This run uses the IHP SG13G2 PDK with a modified .lib file. The gates' delay, capacitance and power values were changed, so the results differ from those of the original IHP SG13G2. The other PDK files (.lef, .gds, wire RC) are unchanged.

--- config.mk ---
export PLATFORM = ihp-sg13g2
export DESIGN_NAME = alarm_ctrl_flat
export DESIGN_NICKNAME = d
export VERILOG_FILES = /design/src/rtl/alarm_ctrl_if.sv /design/src/rtl/alarm_ctrl.sv /design/src/flat_wrapper.sv
export SDC_FILE = /design/constraint.sdc
export NUM_CORES = 1
export LEC_CHECK = 0
export BUFFER_PORTS_ARGS = -buffer_cell sg13g2_buf_4
export CAP_MARGIN = 10
export CELL_PAD_IN_SITES_DETAIL_PLACEMENT = 0
export CELL_PAD_IN_SITES_GLOBAL_PLACEMENT = 2
export CORE_ASPECT_RATIO = 1.1
export CORE_UTILIZATION = 40
export CTS_BUF_LIST = sg13g2_buf_16
export DETAILED_ROUTE_END_ITERATION = 8
export LIB_FILES = /design/modified/sg13g2_stdcell_typ_1p20V_25C.lib
export PLACE_DENSITY_LB_ADDON = 0.1
export SYNTH_ARGS = -nofsm -noshare
export SYNTH_HDL_FRONTEND = slang
export SYNTH_SLANG_ARGS = --single-unit
--- constraint.sdc ---
create_clock -name Clk -period 2.46 [get_ports Clk]
set_clock_uncertainty 0.05 [all_clocks]
set_input_delay 0 -clock Clk [delete_from_list [all_inputs] [get_ports Clk]]
set_output_delay 0 -clock Clk [all_outputs]
set_load 0.03 [all_outputs]
--- src/rtl/alarm_ctrl_if.sv ---
// alarm_ctrl_if
//   Bundles the alarm controller's time/button inputs and its status outputs.
//   master: drives time, alarm setting, enable, buttons and the second tick
//   slave : the alarm controller itself
//   Signals: Sec_Tick, Time_BCD[15:0], Alarm_BCD[15:0], Alarm_En, Snooze,
//            Stop (to slave); Ringing, Snoozing, Buzzer (from slave).
interface alarm_ctrl_if;
  logic        Sec_Tick;
  logic [15:0] Time_BCD;
  logic [15:0] Alarm_BCD;
  logic        Alarm_En;
  logic        Snooze;
  logic        Stop;
  logic        Ringing;
  logic        Snoozing;
  logic        Buzzer;

  modport master (
    output Sec_Tick, Time_BCD, Alarm_BCD, Alarm_En, Snooze, Stop,
    input  Ringing, Snoozing, Buzzer
  );

  modport slave (
    input  Sec_Tick, Time_BCD, Alarm_BCD, Alarm_En, Snooze, Stop,
    output Ringing, Snoozing, Buzzer
  );
endinterface

--- src/rtl/alarm_ctrl.sv ---
// alarm_ctrl
//   Compares the BCD wall-clock time against the alarm setting and runs a
//   RING / SNOOZE state machine with second-based timeouts.
//   Ports:
//     Clk  - system clock, all state changes on posedge
//     Clr  - asynchronous active-low reset
//     bus  - alarm_ctrl_if.slave: Sec_Tick, Time_BCD, Alarm_BCD, Alarm_En,
//            Snooze, Stop in; Ringing, Snoozing, Buzzer out (all registered)
//   Parameters:
//     SNOOZE_SEC - snooze length in Sec_Tick pulses (1..65535)
//     RING_SEC   - auto-stop ring length in Sec_Tick pulses (1..65535)
module alarm_ctrl #(
  parameter int unsigned SNOOZE_SEC = 300,
  parameter int unsigned RING_SEC   = 60
) (
  input  logic         Clk,
  input  logic         Clr,
  alarm_ctrl_if.slave  bus
);

  localparam logic [15:0] RING_LD   = RING_SEC[15:0];
  localparam logic [15:0] SNOOZE_LD = SNOOZE_SEC[15:0];

  typedef enum logic [1:0] {
    IDLE   = 2'd0,
    RING   = 2'd1,
    SNOOZE = 2'd2
  } state_t;

  state_t      state;
  logic        match_q, snooze_q, stop_q;
  logic [15:0] ring_cnt, snooze_cnt;

  logic match, trigger, snz_e, stp_e;

  // Raw compare, no BCD validity check; the alarm fires once per entry
  // into the matching minute because trigger needs a rising match.
  assign match   = bus.Alarm_En & (bus.Time_BCD == bus.Alarm_BCD);
  assign trigger = match & ~match_q;
  assign snz_e   = bus.Snooze & ~snooze_q;
  assign stp_e   = bus.Stop & ~stop_q;

  always_ff @(posedge Clk or negedge Clr) begin
    if (!Clr) begin
      state        <= IDLE;
      match_q      <= 1'b0;
      snooze_q     <= 1'b0;
      stop_q       <= 1'b0;
      ring_cnt     <= '0;
      snooze_cnt   <= '0;
      bus.Ringing  <= 1'b0;
      bus.Snoozing <= 1'b0;
      bus.Buzzer   <= 1'b0;
    end else begin
      match_q  <= match;
      snooze_q <= bus.Snooze;
      stop_q   <= bus.Stop;
      case (state)
        IDLE: begin
          if (trigger) begin
            state       <= RING;
            ring_cnt    <= RING_LD;
            bus.Ringing <= 1'b1;
            bus.Buzzer  <= 1'b1;
          end
        end
        RING: begin
          // Button edges outrank the tick, so a coincident tick is dropped.
          if (!bus.Alarm_En || stp_e) begin
            state       <= IDLE;
            bus.Ringing <= 1'b0;
            bus.Buzzer  <= 1'b0;
          end else if (snz_e) begin
            state        <= SNOOZE;
            snooze_cnt   <= SNOOZE_LD;
            bus.Ringing  <= 1'b0;
            bus.Snoozing <= 1'b1;
            bus.Buzzer   <= 1'b0;
          end else if (bus.Sec_Tick && ring_cnt == 16'd1) begin
            state       <= IDLE;
            bus.Ringing <= 1'b0;
            bus.Buzzer  <= 1'b0;
          end else if (bus.Sec_Tick) begin
            ring_cnt   <= ring_cnt - 16'd1;
            bus.Buzzer <= ~bus.Buzzer;
          end
        end
        SNOOZE: begin
          if (!bus.Alarm_En || stp_e) begin
            state        <= IDLE;
            bus.Snoozing <= 1'b0;
            bus.Buzzer   <= 1'b0;
          end else if (bus.Sec_Tick && snooze_cnt == 16'd1) begin
            state        <= RING;
            ring_cnt     <= RING_LD;
            bus.Snoozing <= 1'b0;
            bus.Ringing  <= 1'b1;
            bus.Buzzer   <= 1'b1;
          end else if (bus.Sec_Tick) begin
            snooze_cnt <= snooze_cnt - 16'd1;
          end
        end
        default: begin
          state        <= IDLE;
          bus.Ringing  <= 1'b0;
          bus.Snoozing <= 1'b0;
          bus.Buzzer   <= 1'b0;
        end
      endcase
    end
  end

endmodule

--- src/flat_wrapper.sv ---
// flat-port wrapper written by rule: the top's interface ports become plain ports
module alarm_ctrl_flat 
#(
  parameter int unsigned SNOOZE_SEC = 300,
  parameter int unsigned RING_SEC   = 60
)
  (Clk, Clr, bus_Sec_Tick, bus_Time_BCD, bus_Alarm_BCD, bus_Alarm_En, bus_Snooze, bus_Stop, bus_Ringing, bus_Snoozing, bus_Buzzer);
  alarm_ctrl_if bus_i ();
  input  logic Clk;
  input  logic Clr;
  input wire logic [$bits(bus_i.Sec_Tick)-1:0] bus_Sec_Tick;
  input wire logic [$bits(bus_i.Time_BCD)-1:0] bus_Time_BCD;
  input wire logic [$bits(bus_i.Alarm_BCD)-1:0] bus_Alarm_BCD;
  input wire logic [$bits(bus_i.Alarm_En)-1:0] bus_Alarm_En;
  input wire logic [$bits(bus_i.Snooze)-1:0] bus_Snooze;
  input wire logic [$bits(bus_i.Stop)-1:0] bus_Stop;
  output wire logic [$bits(bus_i.Ringing)-1:0] bus_Ringing;
  output wire logic [$bits(bus_i.Snoozing)-1:0] bus_Snoozing;
  output wire logic [$bits(bus_i.Buzzer)-1:0] bus_Buzzer;
  assign bus_i.Sec_Tick = bus_Sec_Tick;
  assign bus_i.Time_BCD = bus_Time_BCD;
  assign bus_i.Alarm_BCD = bus_Alarm_BCD;
  assign bus_i.Alarm_En = bus_Alarm_En;
  assign bus_i.Snooze = bus_Snooze;
  assign bus_i.Stop = bus_Stop;
  assign bus_Ringing = bus_i.Ringing;
  assign bus_Snoozing = bus_i.Snoozing;
  assign bus_Buzzer = bus_i.Buzzer;
  alarm_ctrl #(.SNOOZE_SEC(SNOOZE_SEC), .RING_SEC(RING_SEC)) u_core (.Clk(Clk), .Clr(Clr), .bus(bus_i));
endmodule
--- ihp-sg13g2_excerpts/config.mk ---
# Some lines of ihp-sg13g2/config.mk
# The design's config.mk overrides what is set with ?=.
export DONT_USE_CELLS += \
sg13g2_lgcp_1 \
sg13g2_sighold \
sg13g2_slgcp_1 \
sg13g2_dfrbp_2
export MIN_ROUTING_LAYER    ?= Metal2
export MAX_ROUTING_LAYER    ?= Metal5
--- ihp-sg13g2_excerpts/tech.lef ---
# Some lines of ihp-sg13g2/lef/sg13g2_tech.lef
LAYER Metal1
  TYPE ROUTING ;
  DIRECTION HORIZONTAL ;
  PITCH 0.42 ;
  WIDTH 0.16 ;
END Metal1
LAYER Metal2
  TYPE ROUTING ;
  DIRECTION VERTICAL ;
  PITCH 0.48 ;
  WIDTH 0.20 ;
END Metal2
LAYER Metal3
  TYPE ROUTING ;
  DIRECTION HORIZONTAL ;
  PITCH 0.42 ;
  WIDTH 0.20 ;
END Metal3
LAYER Metal4
  TYPE ROUTING ;
  DIRECTION VERTICAL ;
  PITCH 0.48 ;
  WIDTH 0.20 ;
END Metal4
LAYER Metal5
  TYPE ROUTING ;
  DIRECTION HORIZONTAL ;
  PITCH 0.42 ;
  WIDTH 0.20 ;
END Metal5
# Some lines of ihp-sg13g2/lef/sg13g2_stdcell.lef
SITE CoreSite
  CLASS CORE ;
  SIZE 0.48 BY 3.78 ;
END CoreSite
--- ihp-sg13g2_excerpts/setRC.tcl ---
# Some lines of ihp-sg13g2/setRC.tcl
# kohm/um and pF/um, for estimates until the routed wires are extracted.
set_layer_rc -layer Metal2 -resistance 2.53519E-03 -capacitance 1.69121E-04
set_layer_rc -layer Metal3 -resistance 1.54329E-03 -capacitance 1.82832E-04
set_layer_rc -layer Metal4 -resistance 6.31424E-04 -capacitance 1.66454E-04
set_layer_rc -layer Metal5 -resistance 6.84051E-04 -capacitance 8.57431E-05
set_wire_rc -signal -resistance 2.07259E-03 -capacitance 1.73072E-04
set_wire_rc -clock -resistance 2.48603E-03 -capacitance 1.44812E-04
--- ihp-sg13g2_excerpts/modified/cells.lib ---
/* modified .lib: these are not the original PDK's values */
/* Excerpt of the modified library that the flow read. Cells: for some kinds of gate, the type with
   the most instances after synthesis of run 1. It also covers part of the worst setup path after
   synthesis of run 1. Some of that path's arcs have their delay table, with only the index points
   near the path's slews and loads. Of an arc's conditions, only those that set its delay on the
   path are kept. Further tables are examples, with their first few index points only. Other cells,
   attributes and tables are omitted. */
/* /design/modified/sg13g2_stdcell_typ_1p20V_25C.lib (modified) */
library (sg13g2_stdcell_typ_1p20V_25C) {
  delay_model : table_lookup;
  capacitive_load_unit (1,pf);
  leakage_power_unit : "1pW";
  time_unit : "1ns";
  voltage_unit : "1V";
  input_threshold_pct_fall : 50;
  input_threshold_pct_rise : 50;
  nom_voltage : 1.2;
  output_threshold_pct_fall : 50;
  output_threshold_pct_rise : 50;
  slew_lower_threshold_pct_fall : 20;
  slew_lower_threshold_pct_rise : 20;
  slew_upper_threshold_pct_fall : 80;
  slew_upper_threshold_pct_rise : 80;
  power_lut_template (POWER_7x7ds1) {
    variable_1 : input_transition_time;
    variable_2 : total_output_net_capacitance;
  }
  lu_table_template (TIMING_DELAY_7x7ds1) {
    variable_1 : input_net_transition;
    variable_2 : total_output_net_capacitance;
  }
  power_lut_template (passive_POWER_7x1ds1) {
    variable_1 : input_transition_time;
  }
  cell (sg13g2_a21o_1) {
    area : 12.7008;
    cell_leakage_power : 402.072;
    pin (X) {
      direction : "output";
      function : "((A1*A2)+B1)";
      max_capacitance : 0.3;
      timing () {
        related_pin : "A2";
        timing_sense : positive_unate;
        timing_type : combinational;
        when : "!B1";
        cell_fall (TIMING_DELAY_7x7ds1) {
          index_1 ("0.0186, 0.0966");
          index_2 ("0.001, 0.0234");
          values ( \
            "0.0904977, 0.14853", \
            "0.118624, 0.177248" \
          );
        }
      }
    }
    pin (A1) {
      direction : "input";
      capacitance : 0.00298934;
      rise_capacitance : 0.00298098;
      fall_capacitance : 0.00299771;
    }
    pin (A2) {
      direction : "input";
      capacitance : 0.00308807;
      rise_capacitance : 0.00313653;
      fall_capacitance : 0.00303961;
    }
    pin (B1) {
      direction : "input";
      capacitance : 0.00289479;
      rise_capacitance : 0.00296556;
      fall_capacitance : 0.00282404;
    }
  }
  cell (sg13g2_and2_1) {
    area : 9.072;
    cell_leakage_power : 280.724;
    pin (X) {
      direction : "output";
      function : "(A*B)";
      max_capacitance : 0.3;
      timing () {
        related_pin : "A";
        timing_sense : positive_unate;
        timing_type : combinational;
        cell_rise (TIMING_DELAY_7x7ds1) {
          index_1 ("0.0186, 0.0966");
          index_2 ("0.001, 0.0234, 0.039");
          values ( \
            "0.0583418, 0.118872, 0.157331", \
            "0.0866687, 0.148056, 0.186447" \
          );
        }
      }
    }
    pin (A) {
      direction : "input";
      capacitance : 0.00251713;
      rise_capacitance : 0.00251893;
      fall_capacitance : 0.00251533;
    }
    pin (B) {
      direction : "input";
      capacitance : 0.00251076;
      rise_capacitance : 0.0025636;
      fall_capacitance : 0.00245791;
    }
  }
  cell (sg13g2_buf_2) {
    area : 9.072;
    cell_leakage_power : 442.97;
    pin (X) {
      direction : "output";
      function : "A";
      max_capacitance : 0.6;
      timing () {
        related_pin : "A";
        timing_sense : positive_unate;
        timing_type : combinational;
        cell_rise (TIMING_DELAY_7x7ds1) {
          index_1 ("0.0186, 0.0966");
          index_2 ("0.001, 0.0468");
          values ( \
            "0.0571897, 0.128726", \
            "0.0953786, 0.168017" \
          );
        }
      }
    }
    pin (A) {
      direction : "input";
      capacitance : 0.00303834;
      rise_capacitance : 0.00308908;
      fall_capacitance : 0.0029876;
    }
  }
  cell (sg13g2_dfrbpq_1) {
    area : 48.9888;
    cell_leakage_power : 847.457;
    pin (Q) {
      direction : "output";
      function : "IQ";
      max_capacitance : 0.3;
      timing () {
        related_pin : "CLK";
        timing_sense : non_unate;
        timing_type : rising_edge;
        cell_fall (TIMING_DELAY_7x7ds1) {
          index_1 ("0.0186, 0.0966, 0.174");
          index_2 ("0.001, 0.0234");
          values ( \
            "0.135771, 0.184024", \
            "0.168867, 0.217231", \
            "0.191116, 0.239454" \
          );
        }
      }
    }
    pin (CLK) {
      direction : "input";
      capacitance : 0.00268659;
      rise_capacitance : 0.00288027;
      fall_capacitance : 0.00246063;
      internal_power () {
        rise_power (passive_POWER_7x1ds1) {
          index_1 ("0.0186, 0.0966, 0.174");
          values ( \
            "0.00872697, 0.0084218, 0.00844265" \
          );
        }
      }
    }
    pin (D) {
      direction : "input";
      capacitance : 0.00137703;
      rise_capacitance : 0.00136724;
      fall_capacitance : 0.00138683;
    }
    pin (RESET_B) {
      direction : "input";
      capacitance : 0.00493406;
      rise_capacitance : 0.00494369;
      fall_capacitance : 0.00492603;
    }
    ff (IQ,IQN) {
      clear : "RESET_B'";
      clocked_on : "CLK";
      next_state : "D";
    }
  }
  cell (sg13g2_inv_1) {
    area : 5.4432;
    cell_leakage_power : 111.516;
    pin (Y) {
      direction : "output";
      function : "!(A)";
      max_capacitance : 0.3;
      timing () {
        related_pin : "A";
        timing_sense : negative_unate;
        timing_type : combinational;
        cell_rise (TIMING_DELAY_7x7ds1) {
          index_1 ("0.0186, 0.0966, 0.174");
          index_2 ("0.001, 0.0234, 0.039");
          values ( \
            "0.0271454, 0.112064, 0.169141", \
            "0.0525801, 0.16814, 0.227491", \
            "0.0652863, 0.21256, 0.278833" \
          );
        }
      }
    }
    pin (A) {
      direction : "input";
      capacitance : 0.0028101;
      rise_capacitance : 0.00286082;
      fall_capacitance : 0.0027594;
    }
  }
  cell (sg13g2_mux2_1) {
    area : 18.144;
    cell_leakage_power : 529.629;
    pin (X) {
      direction : "output";
      function : "(!S*A0)+(S*A1)";
      max_capacitance : 0.3;
      timing () {
        related_pin : "A0";
        timing_sense : positive_unate;
        timing_type : combinational;
        cell_rise (TIMING_DELAY_7x7ds1) {
          index_1 ("0.0186, 0.0966");
          index_2 ("0.001, 0.0234");
          values ( \
            "0.0614324, 0.116346", \
            "0.0890472, 0.144219" \
          );
        }
      }
    }
    pin (A0) {
      direction : "input";
      capacitance : 0.00325324;
      rise_capacitance : 0.00330292;
      fall_capacitance : 0.00320355;
    }
    pin (A1) {
      direction : "input";
      capacitance : 0.00337499;
      rise_capacitance : 0.00342447;
      fall_capacitance : 0.00332551;
    }
    pin (S) {
      direction : "input";
      capacitance : 0.00590886;
      rise_capacitance : 0.00596301;
      fall_capacitance : 0.00585472;
    }
  }
  cell (sg13g2_nand2_1) {
    area : 7.2576;
    cell_leakage_power : 178.74;
    pin (Y) {
      direction : "output";
      function : "!(A*B)";
      max_capacitance : 0.3;
    }
    pin (A) {
      direction : "input";
      capacitance : 0.00271277;
      rise_capacitance : 0.00275198;
      fall_capacitance : 0.00267357;
    }
    pin (B) {
      direction : "input";
      capacitance : 0.00279943;
      rise_capacitance : 0.00291027;
      fall_capacitance : 0.00268859;
    }
  }
  cell (sg13g2_nand3_1) {
    area : 9.072;
    pin (Y) {
      direction : "output";
      function : "!(A*B*C)";
      max_capacitance : 0.3;
      timing () {
        related_pin : "B";
        timing_sense : negative_unate;
        timing_type : combinational;
        cell_fall (TIMING_DELAY_7x7ds1) {
          index_1 ("0.0186, 0.0966, 0.174");
          index_2 ("0.001, 0.0234, 0.039");
          values ( \
            "0.0522485, 0.18487, 0.276011", \
            "0.0777149, 0.218604, 0.310204", \
            "0.0945082, 0.249519, 0.342719" \
          );
        }
      }
    }
    pin (A) {
      direction : "input";
      capacitance : 0.00270698;
      rise_capacitance : 0.0027408;
      fall_capacitance : 0.00267317;
    }
    pin (B) {
      direction : "input";
      capacitance : 0.00282892;
      rise_capacitance : 0.00292802;
      fall_capacitance : 0.00272983;
    }
    pin (C) {
      direction : "input";
      capacitance : 0.00280042;
      rise_capacitance : 0.00291423;
      fall_capacitance : 0.0026866;
    }
  }
  cell (sg13g2_nor2_1) {
    area : 7.2576;
    cell_leakage_power : 222.235;
    pin (Y) {
      direction : "output";
      function : "!(A+B)";
      max_capacitance : 0.3;
      internal_power () {
        related_pin : "B";
        rise_power (POWER_7x7ds1) {
          index_1 ("0.0186, 0.0966");
          index_2 ("0.001, 0.0234");
          values ( \
            "0.00130969, 0.00155465", \
            "0.00126078, 0.00140614" \
          );
        }
      }
    }
    pin (A) {
      direction : "input";
      capacitance : 0.00301027;
      rise_capacitance : 0.00298206;
      fall_capacitance : 0.00303849;
    }
    pin (B) {
      direction : "input";
      capacitance : 0.00288987;
      rise_capacitance : 0.00296284;
      fall_capacitance : 0.00281689;
    }
  }
  cell (sg13g2_nor4_2) {
    area : 21.7728;
    pin (Y) {
      direction : "output";
      function : "!(A+B+C+D)";
      max_capacitance : 0.6;
      timing () {
        related_pin : "D";
        timing_sense : negative_unate;
        timing_type : combinational;
        cell_rise (TIMING_DELAY_7x7ds1) {
          index_1 ("0.0186, 0.0966");
          index_2 ("0.001, 0.0468");
          values ( \
            "0.0635112, 0.346712", \
            "0.0882679, 0.372842" \
          );
        }
      }
    }
    pin (A) {
      direction : "input";
      capacitance : 0.00570129;
      rise_capacitance : 0.00563543;
      fall_capacitance : 0.00576715;
    }
    pin (B) {
      direction : "input";
      capacitance : 0.00565999;
      rise_capacitance : 0.00564281;
      fall_capacitance : 0.00567715;
    }
    pin (C) {
      direction : "input";
      capacitance : 0.00561534;
      rise_capacitance : 0.00564315;
      fall_capacitance : 0.00558753;
    }
    pin (D) {
      direction : "input";
      capacitance : 0.00547863;
      rise_capacitance : 0.00566149;
      fall_capacitance : 0.00529577;
    }
  }
  cell (sg13g2_o21ai_1) {
    area : 9.072;
    cell_leakage_power : 344.461;
    pin (Y) {
      direction : "output";
      function : "!((A1+A2)*B1)";
      max_capacitance : 0.3;
      timing () {
        related_pin : "A1";
        timing_sense : negative_unate;
        timing_type : combinational;
        cell_rise (TIMING_DELAY_7x7ds1) {
          index_1 ("0.0186, 0.0966");
          index_2 ("0.001, 0.0234");
          values ( \
            "0.0695152, 0.232572", \
            "0.0991622, 0.266273" \
          );
        }
      }
    }
    pin (A1) {
      direction : "input";
      capacitance : 0.00354013;
      rise_capacitance : 0.00363739;
      fall_capacitance : 0.00344287;
    }
    pin (A2) {
      direction : "input";
      capacitance : 0.00350763;
      rise_capacitance : 0.00370392;
      fall_capacitance : 0.00331134;
    }
    pin (B1) {
      direction : "input";
      capacitance : 0.00337011;
      rise_capacitance : 0.0034646;
      fall_capacitance : 0.00327562;
    }
  }
  cell (sg13g2_or2_1) {
    area : 9.072;
    cell_leakage_power : 287.238;
    pin (X) {
      direction : "output";
      function : "(A+B)";
      max_capacitance : 0.3;
    }
    pin (A) {
      direction : "input";
      capacitance : 0.00209844;
      rise_capacitance : 0.00209041;
      fall_capacitance : 0.00210646;
    }
    pin (B) {
      direction : "input";
      capacitance : 0.00195255;
      rise_capacitance : 0.00199662;
      fall_capacitance : 0.00190848;
    }
  }
  cell (sg13g2_or3_1) {
    area : 12.7008;
    pin (X) {
      direction : "output";
      function : "(A+B+C)";
      max_capacitance : 0.3;
      timing () {
        related_pin : "C";
        timing_sense : positive_unate;
        timing_type : combinational;
        cell_rise (TIMING_DELAY_7x7ds1) {
          index_1 ("0.0966, 0.174, 0.3294");
          index_2 ("0.001, 0.0234");
          values ( \
            "0.084309, 0.145298", \
            "0.105032, 0.167099", \
            "0.134208, 0.199462" \
          );
        }
      }
    }
    pin (A) {
      direction : "input";
      capacitance : 0.0022051;
      rise_capacitance : 0.00221409;
      fall_capacitance : 0.00219611;
    }
    pin (B) {
      direction : "input";
      capacitance : 0.00214849;
      rise_capacitance : 0.00217972;
      fall_capacitance : 0.00211725;
    }
    pin (C) {
      direction : "input";
      capacitance : 0.00204262;
      rise_capacitance : 0.00212448;
      fall_capacitance : 0.00196076;
    }
  }
  cell (sg13g2_or4_1) {
    area : 14.5152;
    pin (X) {
      direction : "output";
      function : "(A+B+C+D)";
      max_capacitance : 0.3;
      timing () {
        related_pin : "A";
        timing_sense : positive_unate;
        timing_type : combinational;
        cell_fall (TIMING_DELAY_7x7ds1) {
          index_1 ("0.0186, 0.0966, 0.174");
          index_2 ("0.001, 0.0234, 0.039");
          values ( \
            "0.169556, 0.248696, 0.286063", \
            "0.193384, 0.272505, 0.310527", \
            "0.210573, 0.290264, 0.327965" \
          );
        }
      }
    }
    pin (A) {
      direction : "input";
      capacitance : 0.00219967;
      rise_capacitance : 0.00221087;
      fall_capacitance : 0.00218848;
    }
    pin (B) {
      direction : "input";
      capacitance : 0.00212258;
      rise_capacitance : 0.00215241;
      fall_capacitance : 0.00209275;
    }
    pin (C) {
      direction : "input";
      capacitance : 0.00209473;
      rise_capacitance : 0.00213806;
      fall_capacitance : 0.00205141;
    }
    pin (D) {
      direction : "input";
      capacitance : 0.00202495;
      rise_capacitance : 0.00211358;
      fall_capacitance : 0.00193631;
    }
  }
  cell (sg13g2_xor2_1) {
    area : 14.5152;
    cell_leakage_power : 445.409;
    pin (X) {
      direction : "output";
      function : "(A^B)";
      max_capacitance : 0.3;
      timing () {
        related_pin : "A";
        timing_sense : non_unate;
        timing_type : combinational;
        cell_rise (TIMING_DELAY_7x7ds1) {
          index_1 ("0.0186, 0.0966, 0.174");
          index_2 ("0.001, 0.0234, 0.039");
          values ( \
            "0.0687097, 0.22308, 0.328809", \
            "0.102187, 0.261807, 0.36788", \
            "0.122674, 0.294407, 0.401367" \
          );
        }
      }
      internal_power () {
        related_pin : "B";
        rise_power (POWER_7x7ds1) {
          index_1 ("0.0186, 0.0966");
          index_2 ("0.001, 0.0234, 0.039");
          values ( \
            "0.00675361, 0.00635567, 0.00614993", \
            "0.00609129, 0.00603853, 0.00590561" \
          );
        }
      }
    }
    pin (A) {
      direction : "input";
      capacitance : 0.00459622;
      rise_capacitance : 0.00465092;
      fall_capacitance : 0.0045415;
    }
    pin (B) {
      direction : "input";
      capacitance : 0.00410849;
      rise_capacitance : 0.00417342;
      fall_capacitance : 0.00404356;
    }
  }
}
(results with the modified .lib)
After elaboration in Yosys (flattened, before gate mapping)
Cells that the tools add are included.
{"block": "totals", "ff_bits": 40, "latch_bits": 0, "ramBits": 0, "romBits": 0, "inputBits": 38, "out_inout_bits": 3, "n_memories": 0}
{"block": "classes", "add_sub_neg": 2, "mul": 0, "div_mod_pow": 0, "order_cmp": 0, "n_eq_ne": 18, "shifts": 0, "mux": 39, "n_bitwise": 9, "n_reduce_logical": 13}
{"cell": "16-bit two-way mux", "count": 12}
{"cell": "16-bit case mux with 3 select lines", "count": 1}
{"cell": "16-bit by 1-bit equality test with 1-bit output (second input constant)", "count": 2}
{"cell": "16-bit case mux with 2 select lines", "count": 1}
{"cell": "16-bit by 1-bit subtractor with 16-bit output (second input constant)", "count": 2}
{"cell": "16-bit equality test", "count": 1}
{"cell": "1-bit two-way mux", "count": 15}
{"cell": "2-bit inequality test (second input constant)", "count": 7}
{"cell": "2-bit two-way mux", "count": 6}
{"cell": "1-bit case mux with 3 select lines", "count": 3}
{"cell": "4-bit AND reduction", "count": 2}
{"cell": "8-bit AND reduction", "count": 1}
{"cell": "2-bit by 1-bit inequality test with 1-bit output (second input constant)", "count": 3}
{"cell": "2-bit case mux with 3 select lines", "count": 1}
{"cell": "3-bit AND reduction", "count": 2}
{"cell": "6-bit AND reduction", "count": 1}
{"cell": "5-bit by 2-bit inequality test with 1-bit output (second input constant)", "count": 1}
{"cell": "1-bit inverter", "count": 5}
{"cell": "1-bit AND", "count": 4}
{"cell": "4-bit by 1-bit inequality test with 1-bit output (second input constant)", "count": 1}
{"cell": "3-bit by 1-bit inequality test with 1-bit output (second input constant)", "count": 1}
{"cell": "3-bit nonzero test", "count": 1}
{"cell": "2-bit by 1-bit equality test with 1-bit output (second input constant)", "count": 1}
{"cell": "2-bit equality test (second input constant)", "count": 1}
{"cell": "5 further kinds", "count": 6}

Longest topological paths before layout
Gate-level depths: netlist of run 1.
{"block": "logic_depth", "word_depth": 6, "mapped_depth": 8, "depth_no_buf": 6}

Least setup slack after synthesis of run 1
No wires, ideal clock.
{"block": "synth_path", "path_kind": "reg2reg", "start": "register u_core.snooze_cnt[11]", "end": "register u_core.ring_cnt[1]", "setup_time_ns": 0.104, "arrival_ns": 1.138, "setup_slack_ns": 1.168, "stages_incl_launch_ff": 8, "n_path_buf": 1, "path_cell_list": "dfrbpq_1 > or4_1 > or4_1 > nor4_2 > or3_1 > buf_2 > nand3_1 > a21o_1"}
{"block": "synth_between", "elab_chain_len": 4}
{"item": "start: declaration", "line_no": "alarm_ctrl.sv:32", "source": "logic [15:0] ring_cnt, snooze_cnt;"}
{"item": "start signal: assignment", "line_no": "alarm_ctrl.sv:100", "source": "snooze_cnt <= snooze_cnt - 16'd1;"}
{"item": "16-bit by 1-bit equality test with 1-bit output", "line_no": "alarm_ctrl.sv:93", "source": "end else if (bus.Sec_Tick && snooze_cnt == 16'd1) begin"}
{"item": "1-bit logical AND", "line_no": "alarm_ctrl.sv:93"}
{"item": "2-bit by 1-bit inequality test with 1-bit output (no source line)"}
{"item": "8-bit AND reduction (no source line)"}
{"item": "end signal: assignment", "line_no": "alarm_ctrl.sv:84", "source": "ring_cnt <= ring_cnt - 16'd1;"}
{"item": "end: declaration", "line_no": "alarm_ctrl.sv:32"}
Every way passes these cells.
A chain may end at the register's enable or synchronous reset.

Worst setup path after layout of run 1
{"block": "layout_path", "start": "register u_core.snooze_cnt[11]", "end": "register u_core.snooze_cnt[9]"}
{"block": "layout_between", "elab_chain_len": 4}
{"item": "16-bit by 1-bit equality test with 1-bit output", "line_no": "alarm_ctrl.sv:93"}
{"item": "1-bit logical AND", "line_no": "alarm_ctrl.sv:93"}
{"item": "2-bit inequality test (no source line)"}
{"item": "6-bit AND reduction (no source line)"}
Every way passes these cells.

The excerpt's cells in the synthesized netlist of run 1
{"lib_cell": "dfrbpq_1", "count": 40, "area_um2": 1959.6}
{"lib_cell": "nor2_1", "count": 31, "area_um2": 225.0}
{"lib_cell": "nand2_1", "count": 19, "area_um2": 137.9}
{"lib_cell": "o21ai_1", "count": 17, "area_um2": 154.2}
{"lib_cell": "nand3_1", "count": 16, "area_um2": 145.2}
{"lib_cell": "xor2_1", "count": 13, "area_um2": 188.7}
{"lib_cell": "a21o_1", "count": 11, "area_um2": 139.7}
{"lib_cell": "inv_1", "count": 7, "area_um2": 38.1}
{"lib_cell": "mux2_1", "count": 6, "area_um2": 108.9}
{"lib_cell": "or2_1", "count": 6, "area_um2": 54.4}
{"lib_cell": "or4_1", "count": 4, "area_um2": 58.1}
{"lib_cell": "or3_1", "count": 4, "area_um2": 50.8}
{"lib_cell": "buf_2", "count": 4, "area_um2": 36.3}
{"lib_cell": "and2_1", "count": 3, "area_um2": 27.2}
{"lib_cell": "nor4_2", "count": 2, "area_um2": 43.5}
{"lib_cell": "other types (14)", "count": 90, "area_um2": 936.2}
{"lib_cell": "total", "count": 273, "area_um2": 4303.7}

Slew, load and delay along the worst setup path after synthesis of run 1
No wires, ideal clock.
{"block": "synth_path_start", "path_kind": "reg2reg", "launch_clk_at_ns": 0.0000}
{"lib_cell": "dfrbpq_1", "pins": "CLK->Q", "edge_in_out": "rise->fall", "input_transition_ns": 0.0000, "output_load_pF": 0.0106, "arc_delay_ns": 0.1485, "out_arrival_ns": 0.1485}
{"lib_cell": "or4_1", "pins": "A->X", "edge_in_out": "fall->fall", "input_transition_ns": 0.0370, "output_load_pF": 0.0051, "arc_delay_ns": 0.1897, "out_arrival_ns": 0.3382}
{"lib_cell": "or4_1", "pins": "B->X", "edge_in_out": "fall->fall", "input_transition_ns": 0.0444, "output_load_pF": 0.0104, "arc_delay_ns": 0.2063, "out_arrival_ns": 0.5446}
{"lib_cell": "nor4_2", "pins": "D->Y", "edge_in_out": "fall->rise", "input_transition_ns": 0.0599, "output_load_pF": 0.0117, "arc_delay_ns": 0.1429, "out_arrival_ns": 0.6874}
{"lib_cell": "or3_1", "pins": "C->X", "edge_in_out": "rise->rise", "input_transition_ns": 0.1717, "output_load_pF": 0.0115, "arc_delay_ns": 0.1334, "out_arrival_ns": 0.8208}
{"lib_cell": "buf_2", "pins": "A->X", "edge_in_out": "rise->rise", "input_transition_ns": 0.0548, "output_load_pF": 0.0293, "arc_delay_ns": 0.1194, "out_arrival_ns": 0.9402}
{"lib_cell": "nand3_1", "pins": "B->Y", "edge_in_out": "rise->fall", "input_transition_ns": 0.0721, "output_load_pF": 0.0030, "arc_delay_ns": 0.0823, "out_arrival_ns": 1.0225}
{"lib_cell": "a21o_1", "pins": "A2->X", "edge_in_out": "fall->fall", "input_transition_ns": 0.0841, "output_load_pF": 0.0014, "arc_delay_ns": 0.1151, "out_arrival_ns": 1.1377}
{"block": "synth_path_end", "arrival_ns": 1.1377, "required_time_ns": 2.3060, "setup_slack_ns": 1.1684}

(results with the modified .lib)
==> impl_results.md, run 1 <==
- Status: finished, final reports clean
- Ports: 41
- Tapcells: 0
- Vias in the first global route: 2184
- Post-CTS Hold Fix Bufs: 4
- Peak supply drop: 5.441 mV
- Num rows: 28
- Largest net degree at the start of global routing: 9
- Critical path arrival: 1.67 ns
- Via density: 6.213
- Core box area: 10410 µm²
- All-Layer GR Usage: 6.537%
- Seq/Total Area, Yosys: 45.53%
- Post-Synthesis Cells: 273
- Worst R2R Start: u_core.snooze_cnt[11]
- Root buf cell: buf_16
- Area of the mapped netlist: 4304 µm²
- DR vias: 2069
- Crit-path max FO: 7
- WHS Path Cells: 4
- Clock slew seen by the registers of the worst setup and hold paths: 0.02 ns
- Flop pwr share: 46.6%
- Nets: 373
- Combinational Power Share: 22.7%
- Critical path type: reg -> reg
- Initial DRC count: 96
- Clock power frac: 30.8%
- NetSw: 0.5972 mW
- Post-CTS Resized: 0
- Tmin final: 1.648 ns
- Total CTS buffers: 9
- Worst-Skew Late Latency: 0.17 ns
- DPL Wire Length: 6600 µm
- Post-layout util: 51.86%
- Port Buffers: 40
- Most common cell on crit path: or4_1
- Sw Share: 28.08%
- Nature of the critical path startpoint: flip-flop
- Number of max-cap violations: 0
- PwrDens: 393.8 nW/µm²
- First-pass GRT wire length: 13800 µm
- CP Capture Type: flip-flop
- Worst-case reg-to-reg path depth: 7
- Reg-to-Reg End: u_core.snooze_cnt[9]
- Setup TNS Final: 0 ns
- Endpoints failing setup: 0
- CTS tree: done
- Worst path max stage delay: 0.36 ns
- Yosys warnings: 1
- Slowest CP cell: a221oi_1
- Pwr Total: 2.127 mW
- Critical Path Start: u_core.snooze_cnt[11]
- Die Height: 143.8 µm
- Final Hold Viols: 0
- Starting density of the core: 41.32%
- Commonest cells after routing, fill and taps aside: 40 x buf_4, 40 x dfrbpq_1, 31 x nor2_1
- P_leak: 531.4 nW
- Syn_area_per_cell: 15.76 µm²
- Synth Net Count: 311
- Layout cell share with drive strength beyond 1: 15.62%
- RSZ-0062 raised after global routing: false
- Drt total wl: 8326 µm
- Clock sink count: 40
- R2R setup slack: 0.81 ns
- Final Max Tran Viols: 0
- H-Tree Depth: 3
- Initial antenna violation count: 0
- Worst-case clock buffer depth: 2
- N_diodes: 0
- Residual DRC: 0
- Int Power: 1.529 mW
- Rel. slew slack: 83.71%
- Yosys cell types: 29
- Hold path start: bus_Time_BCD[13]
- Least-Margin Pin Slew: 0.4084 ns
- Setup Fix Bufs, Post-CTS: 0
- Max-fanout violation count: 0
- Die area: 19250 µm²
- Total gr overflow: 0
- HP Class: in -> reg
- Yosys reg bits: 40
- Crit share post-route: 66.97%
- Routed Antenna Nets: 0
- Worst EP required: 2.48 ns
- Max Clk Rate: 607.0 MHz
- WL per Instance: 25.00 µm
- Crit path to: u_core.snooze_cnt[9]
- TritonRoute pass-1 iters: 4
- Fillers: 608
- RePlAce Congestion: 0.4456
- Die W: 133.9 µm
- Worst-path cell chain: or4_1 > or4_1 > a221oi_1 > buf_1 > nor2_1 > nand3b_1 > mux2_1
- Area delta synth->final: 25.51%
[area by class of cell]
cell class | count | area, µm² | area share (%)
multi-input cells | 218 | 2241 | 41.48
flip-flops and latches | 40 | 1960 | 36.28
repair buffers | 59 | 754.8 | 13.97
clock buffers | 9 | 408.2 | 7.558
inverters | 7 | 38.10 | 0.7054
[cell usage after synthesis]
library cell,number,area [µm²]
o21ai_1,17,154.2
and4_1,2,29.03
a221oi_1,3,43.55
nor4_1,13,141.5
a21oi_1,9,81.65
xor2_1,13,188.7
or3_1,4,50.80
and2_1,3,27.22
or2_1,6,54.43
nand3_1,16,145.2
and3_1,2,25.40
dfrbpq_1,40,1960
nor2_1,31,225.0
nand2_1,19,137.9
buf_1,4,29.03
nand2b_1,11,99.79
nor3_1,14,127.0
inv_1,7,38.10
a22oi_1,1,10.85
or4_1,4,58.06
nor2b_1,12,108.9
nor2_2,1,10.89
mux2_1,6,108.9
nand4_1,7,76.20
nor4_2,2,43.55
xnor2_1,7,101.6
nand3b_1,4,50.80
buf_2,4,36.29
a21o_1,11,139.7
[power groups by stage]
| stage | clock network, mW | logic [mW] | registers [mW] |
|---|---|---|---|
| 3_5_place_dp | 0 | 0.479 | 0.996 |
| 4_1_cts | 0.667 | 0.486 | 0.991 |
| 5_1_grt | 0.698 | 0.554 | 1.01 |
| 2_1_floorplan | 0 | 0.321 | 0.985 |
| 6_report | 0.654 | 0.482 | 0.990 |
| 3_3_place_gp | 0 | 0.478 | 0.996 |
[worst min-delay path by stage]
stage	slack, ns	endpoint
3_3_place_gp	0.04	u_core.stop_q
5_1_grt	0.03	u_core.match_q
4_1_cts	0.02	u_core.match_q
2_1_floorplan	-0.02	u_core.snooze_q
6_report	0.03	u_core.match_q
3_5_place_dp	0.04	u_core.stop_q
[state kept, by name, indices dropped and copies added (netlist names)]
register             flops
u_core.snooze_cnt       16
u_core.bus.Ringing       1
u_core.stop_q            1
u_core.state             2
u_core.match_q           1
u_core.bus.Buzzer        1
u_core.ring_cnt         16
u_core.bus.Snoozing      1
u_core.snooze_q          1
[cells by family (layout without fill, tap and decap cells)]
| family | count (synthesis) | count (layout) | synth area share [%] |
|---|---|---|---|
| buffers and inverters | 15 | 75 | 2.403 |
| flip-flops | 40 | 40 | 45.53 |
| AND/OR/NAND/NOR | 151 | 151 | 32.80 |
| multiplexers | 6 | 6 | 2.530 |
| AO/OA/AOI/OAI | 41 | 41 | 9.991 |
| XOR/XNOR | 20 | 20 | 6.745 |
[metrics by stage]
stage | worst slack (ns) | std cells | cell area [µm²] | hold slack [ns]
after detailed placement | 0.8060 | 320 | 4928 | 0.04465
after global placement | 0.8083 | 320 | 4928 | 0.04305
after floorplan | 1.168 | 273 | 4304 | -0.02164
after CTS | 0.8021 | 333 | 5401 | 0.01536
after global routing | 0.6872 | 333 | 5401 | 0.02992
final | 0.8125 | 333 | 5401 | 0.02622
[layer usage]
layer / routed length, µm / GRT usage, %
Metal2: 5148 / 18.84
Metal3: 3079 / 8.689
Metal4: 98 / 0
Metal5: 0 / 0
[critical path, delay by kind of cell, from the launching register on]
| kind | cells | cell delay, ns |
|---|---|---|
| simple gates | 4 | 0.62 |
| compound gates | 1 | 0.36 |
| buf+inv | 1 | 0.23 |
| mux | 1 | 0.13 |
| flops | 1 | 0.16 |
No activity file was read; power rests on OpenSTA's default activity.
==> run 2: changes to the inputs <==
Settings changed: CORE_UTILIZATION 40 to 34.
Clock period 2.46 ns to 1.5 ns, I/O delays scaled along.
(results with the modified .lib)
==> run 2 against run 1 <==
- sequential share of layout area down 0.80 points
- critical path depth unchanged
- die area up 13%
- global-route usage down 0.75 points
- non-clock buffer count up 14
- final area up 2.3%
- routed wire length up 3.8%
- clock power up 65%
- combinational power up 71%
==> impl_results.md, run 2 (synthesis gave the netlist of run 1 again) <==
- Core box area: 12080 µm² (+16%)
- Root buf cell: buf_16
- Setup TNS Final: 0 ns (unchanged)
- R2R setup slack: 0.13 ns (-0.68 ns)
- Setup Fix Bufs, Post-CTS: 0 (unchanged)
- Worst R2R Start: u_core.snooze_cnt[11]
- Initial DRC count: 93 (-3.1%)
- HP Class: in -> reg
- H-Tree Depth: 3 (unchanged)
- First-pass GRT wire length: 14050 µm (+1.8%)
- Num rows: 30 (+7.1%)
- CP Capture Type: flip-flop
- Nature of the critical path startpoint: flip-flop
- Routed Antenna Nets: 0 (unchanged)
- Fillers: 733 (+21%)
- Rel. slew slack: 88.79% (+5.1 points)
- Residual DRC: 0 (unchanged)
- Port Buffers: 40 (unchanged)
- Vias in the first global route: 2200 (+0.73%)
- All-Layer GR Usage: 5.791% (-0.75 points)
- Biggest regs: u_core.ring_cnt: 16 flops, u_core.snooze_cnt: 16 flops, u_core.state: 2 flops
- Least-Margin Pin Slew: 0.2810 ns (-0.1274 ns)
- Commonest cells after routing, fill and taps aside: 40 x buf_4, 40 x dfrbpq_1, 31 x nor2_1
- P_leak: 664.5 nW (+25%)
- CTS tree: done
- RSZ-0062 raised after global routing: false
- N_diodes: 0 (unchanged)
- TritonRoute pass-1 iters: 4 (unchanged)
- Endpoints failing setup: 0 (unchanged)
- Final Max Tran Viols: 0 (unchanged)
- Die area: 21770 µm² (+13%)
- Routed Metal2 length: 5171 µm (+0.45%)
- Critical path type: reg -> reg
- WL per Instance: 24.92 µm (-0.35%)
- Layout cell share with drive strength beyond 1: 16.71% (+1.1 points)
- Worst EP required: 1.52 ns (-0.96 ns)
- Die Height: 153 µm (+6.4%)
- Critical path arrival: 1.39 ns (-0.28 ns)
- Crit path to: u_core.snooze_cnt[9]
- Clock sink count: 40 (unchanged)
- Tapcells: 0 (unchanged)
- Final instance area: 5523 µm² (+2.3%)
- Peak supply drop: 6.319 mV (+16%)
- Initial antenna violation count: 0 (unchanged)
- Starting density of the core: 35.62% (-5.7 points)
- Placed instance area: 5039 µm² (+2.2%)
- Total CTS buffers: 9 (unchanged)
- Final Hold Viols: 0 (unchanged)
- PwrDens: 639.9 nW/µm² (+63%)
- Die W: 142.3 µm (+6.3%)
- Ports: 41 (unchanged)
- Clock slew seen by the registers of the worst setup and hold paths: 0.02 ns (about the same)
- DR vias: 2135 (+3.2%)
- Worst-case clock buffer depth: 2 (unchanged)
- Critical Path Start: u_core.snooze_cnt[11]
- Crit-path max FO: 6 (-1)
- Crit share post-route: 91.10% (+24 points)
- Status: finished, final reports clean
- Max-fanout violation count: 0 (unchanged)
- Largest net degree at the start of global routing: 9 (unchanged)
- Reg-to-Reg End: u_core.snooze_cnt[9]
- Metal3 WL: 3300 µm (+7.2%)
- Max Clk Rate: 731.8 MHz (+21%)
- DPL Wire Length: 6940 µm (+5.1%)
- Routed Metal4 length: 174 µm (+78%)
- Via density: 6.153 (-0.97%)
- Worst-case reg-to-reg path depth: 7 (unchanged)
- Total gr overflow: 0 (unchanged)
- Tmin final: 1.366 ns (-0.2810 ns)
- Worst-Skew Late Latency: 0.17 ns (about the same)
- Number of max-cap violations: 0 (unchanged)
- Nets: 387 (+3.8%)
- RePlAce Congestion: 0.4467 (+0.25%)
- Drt total wl: 8646 µm (+3.8%)
- Area delta synth->final: 28.33%
run 2: changes by cell type in the layout (fill, tap and decap cells not counted):
cell    previous run  this run
nor4_1            13        12
nor4_2             2         3
buf_2              0         5
buf_1             15        24
run 2: worst min-delay path by stage:
stage                      startpoint         endpoint  slack (ns)  depth (start not counted)
floorplan                  bus_Snooze  u_core.snooze_q       -0.02                          0
global placement             bus_Stop    u_core.stop_q        0.04                          1
detailed placement           bus_Stop    u_core.stop_q        0.04                          1
CTS                 bus_Alarm_BCD[15]   u_core.match_q        0.01                          4
global route        bus_Alarm_BCD[15]   u_core.match_q        0.04                          4
finish              bus_Alarm_BCD[15]   u_core.match_q        0.02                          4
run 2: layout make-up:
class                           count  area [µm²]  area share, %
Timing Repair Buffer               73       865.5          15.67
Inverter                            7       38.10         0.6899
Clock buffer                        9       408.2          7.392
Sequential cell                    40        1960          35.48
Multi-Input combinational cell    218        2252          40.77
run 2: layer usage:
| layer | vias to the layer above | GRT usage [%] | share of wire (%) |
|---|---|---|---|
| Metal1 | 1153 | - | - |
| Metal5 | - | 0 | 0 |
| Metal4 | 0 | 0 | 2.0 |
| Metal3 | 31 | 8.149 | 38 |
| Metal2 | 951 | 15.77 | 60 |
run 2: critical path, stage by stage, from the launching register on:
cell,delay (ns)
dfrbpq_1,0.16
or4_1,0.21
or4_1,0.22
a221oi_1,0.15
buf_1,0.17
nor2_1,0.09
nand3b_1,0.08
mux2_1,0.13
run 2: stage by stage:
step	utilization, %	worst slack (ns)	total power, mW	hold WS [ns]	std cells
floorplan	-	0.2084	2.141	-0.02164	273
detailed placement	41.70	0.09055	2.457	0.04235	334
CTS	45.62	0.1307	3.561	0.01279	347
global placement	41.70	0.09503	2.459	0.04381	334
finish	45.71	0.1335	3.534	0.01968	347
global route	45.71	0.004657	3.746	0.03836	347
run 2: report_power, final:
| group | switching (mW) | total [mW] | internal, mW |
|---|---|---|---|
| combinational | 0.457 | 0.822 | 0.365 |
| sequential | 0.182 | 1.63 | 1.45 |
| clock | 0.367 | 1.08 | 0.713 |
run 2: repair_timing:
action                     in CTS  in global routing
hold endpoints to repair        7                  0
setup endpoints to repair       0                  1
hold buffers                    4                  0
resized for setup               0                  1
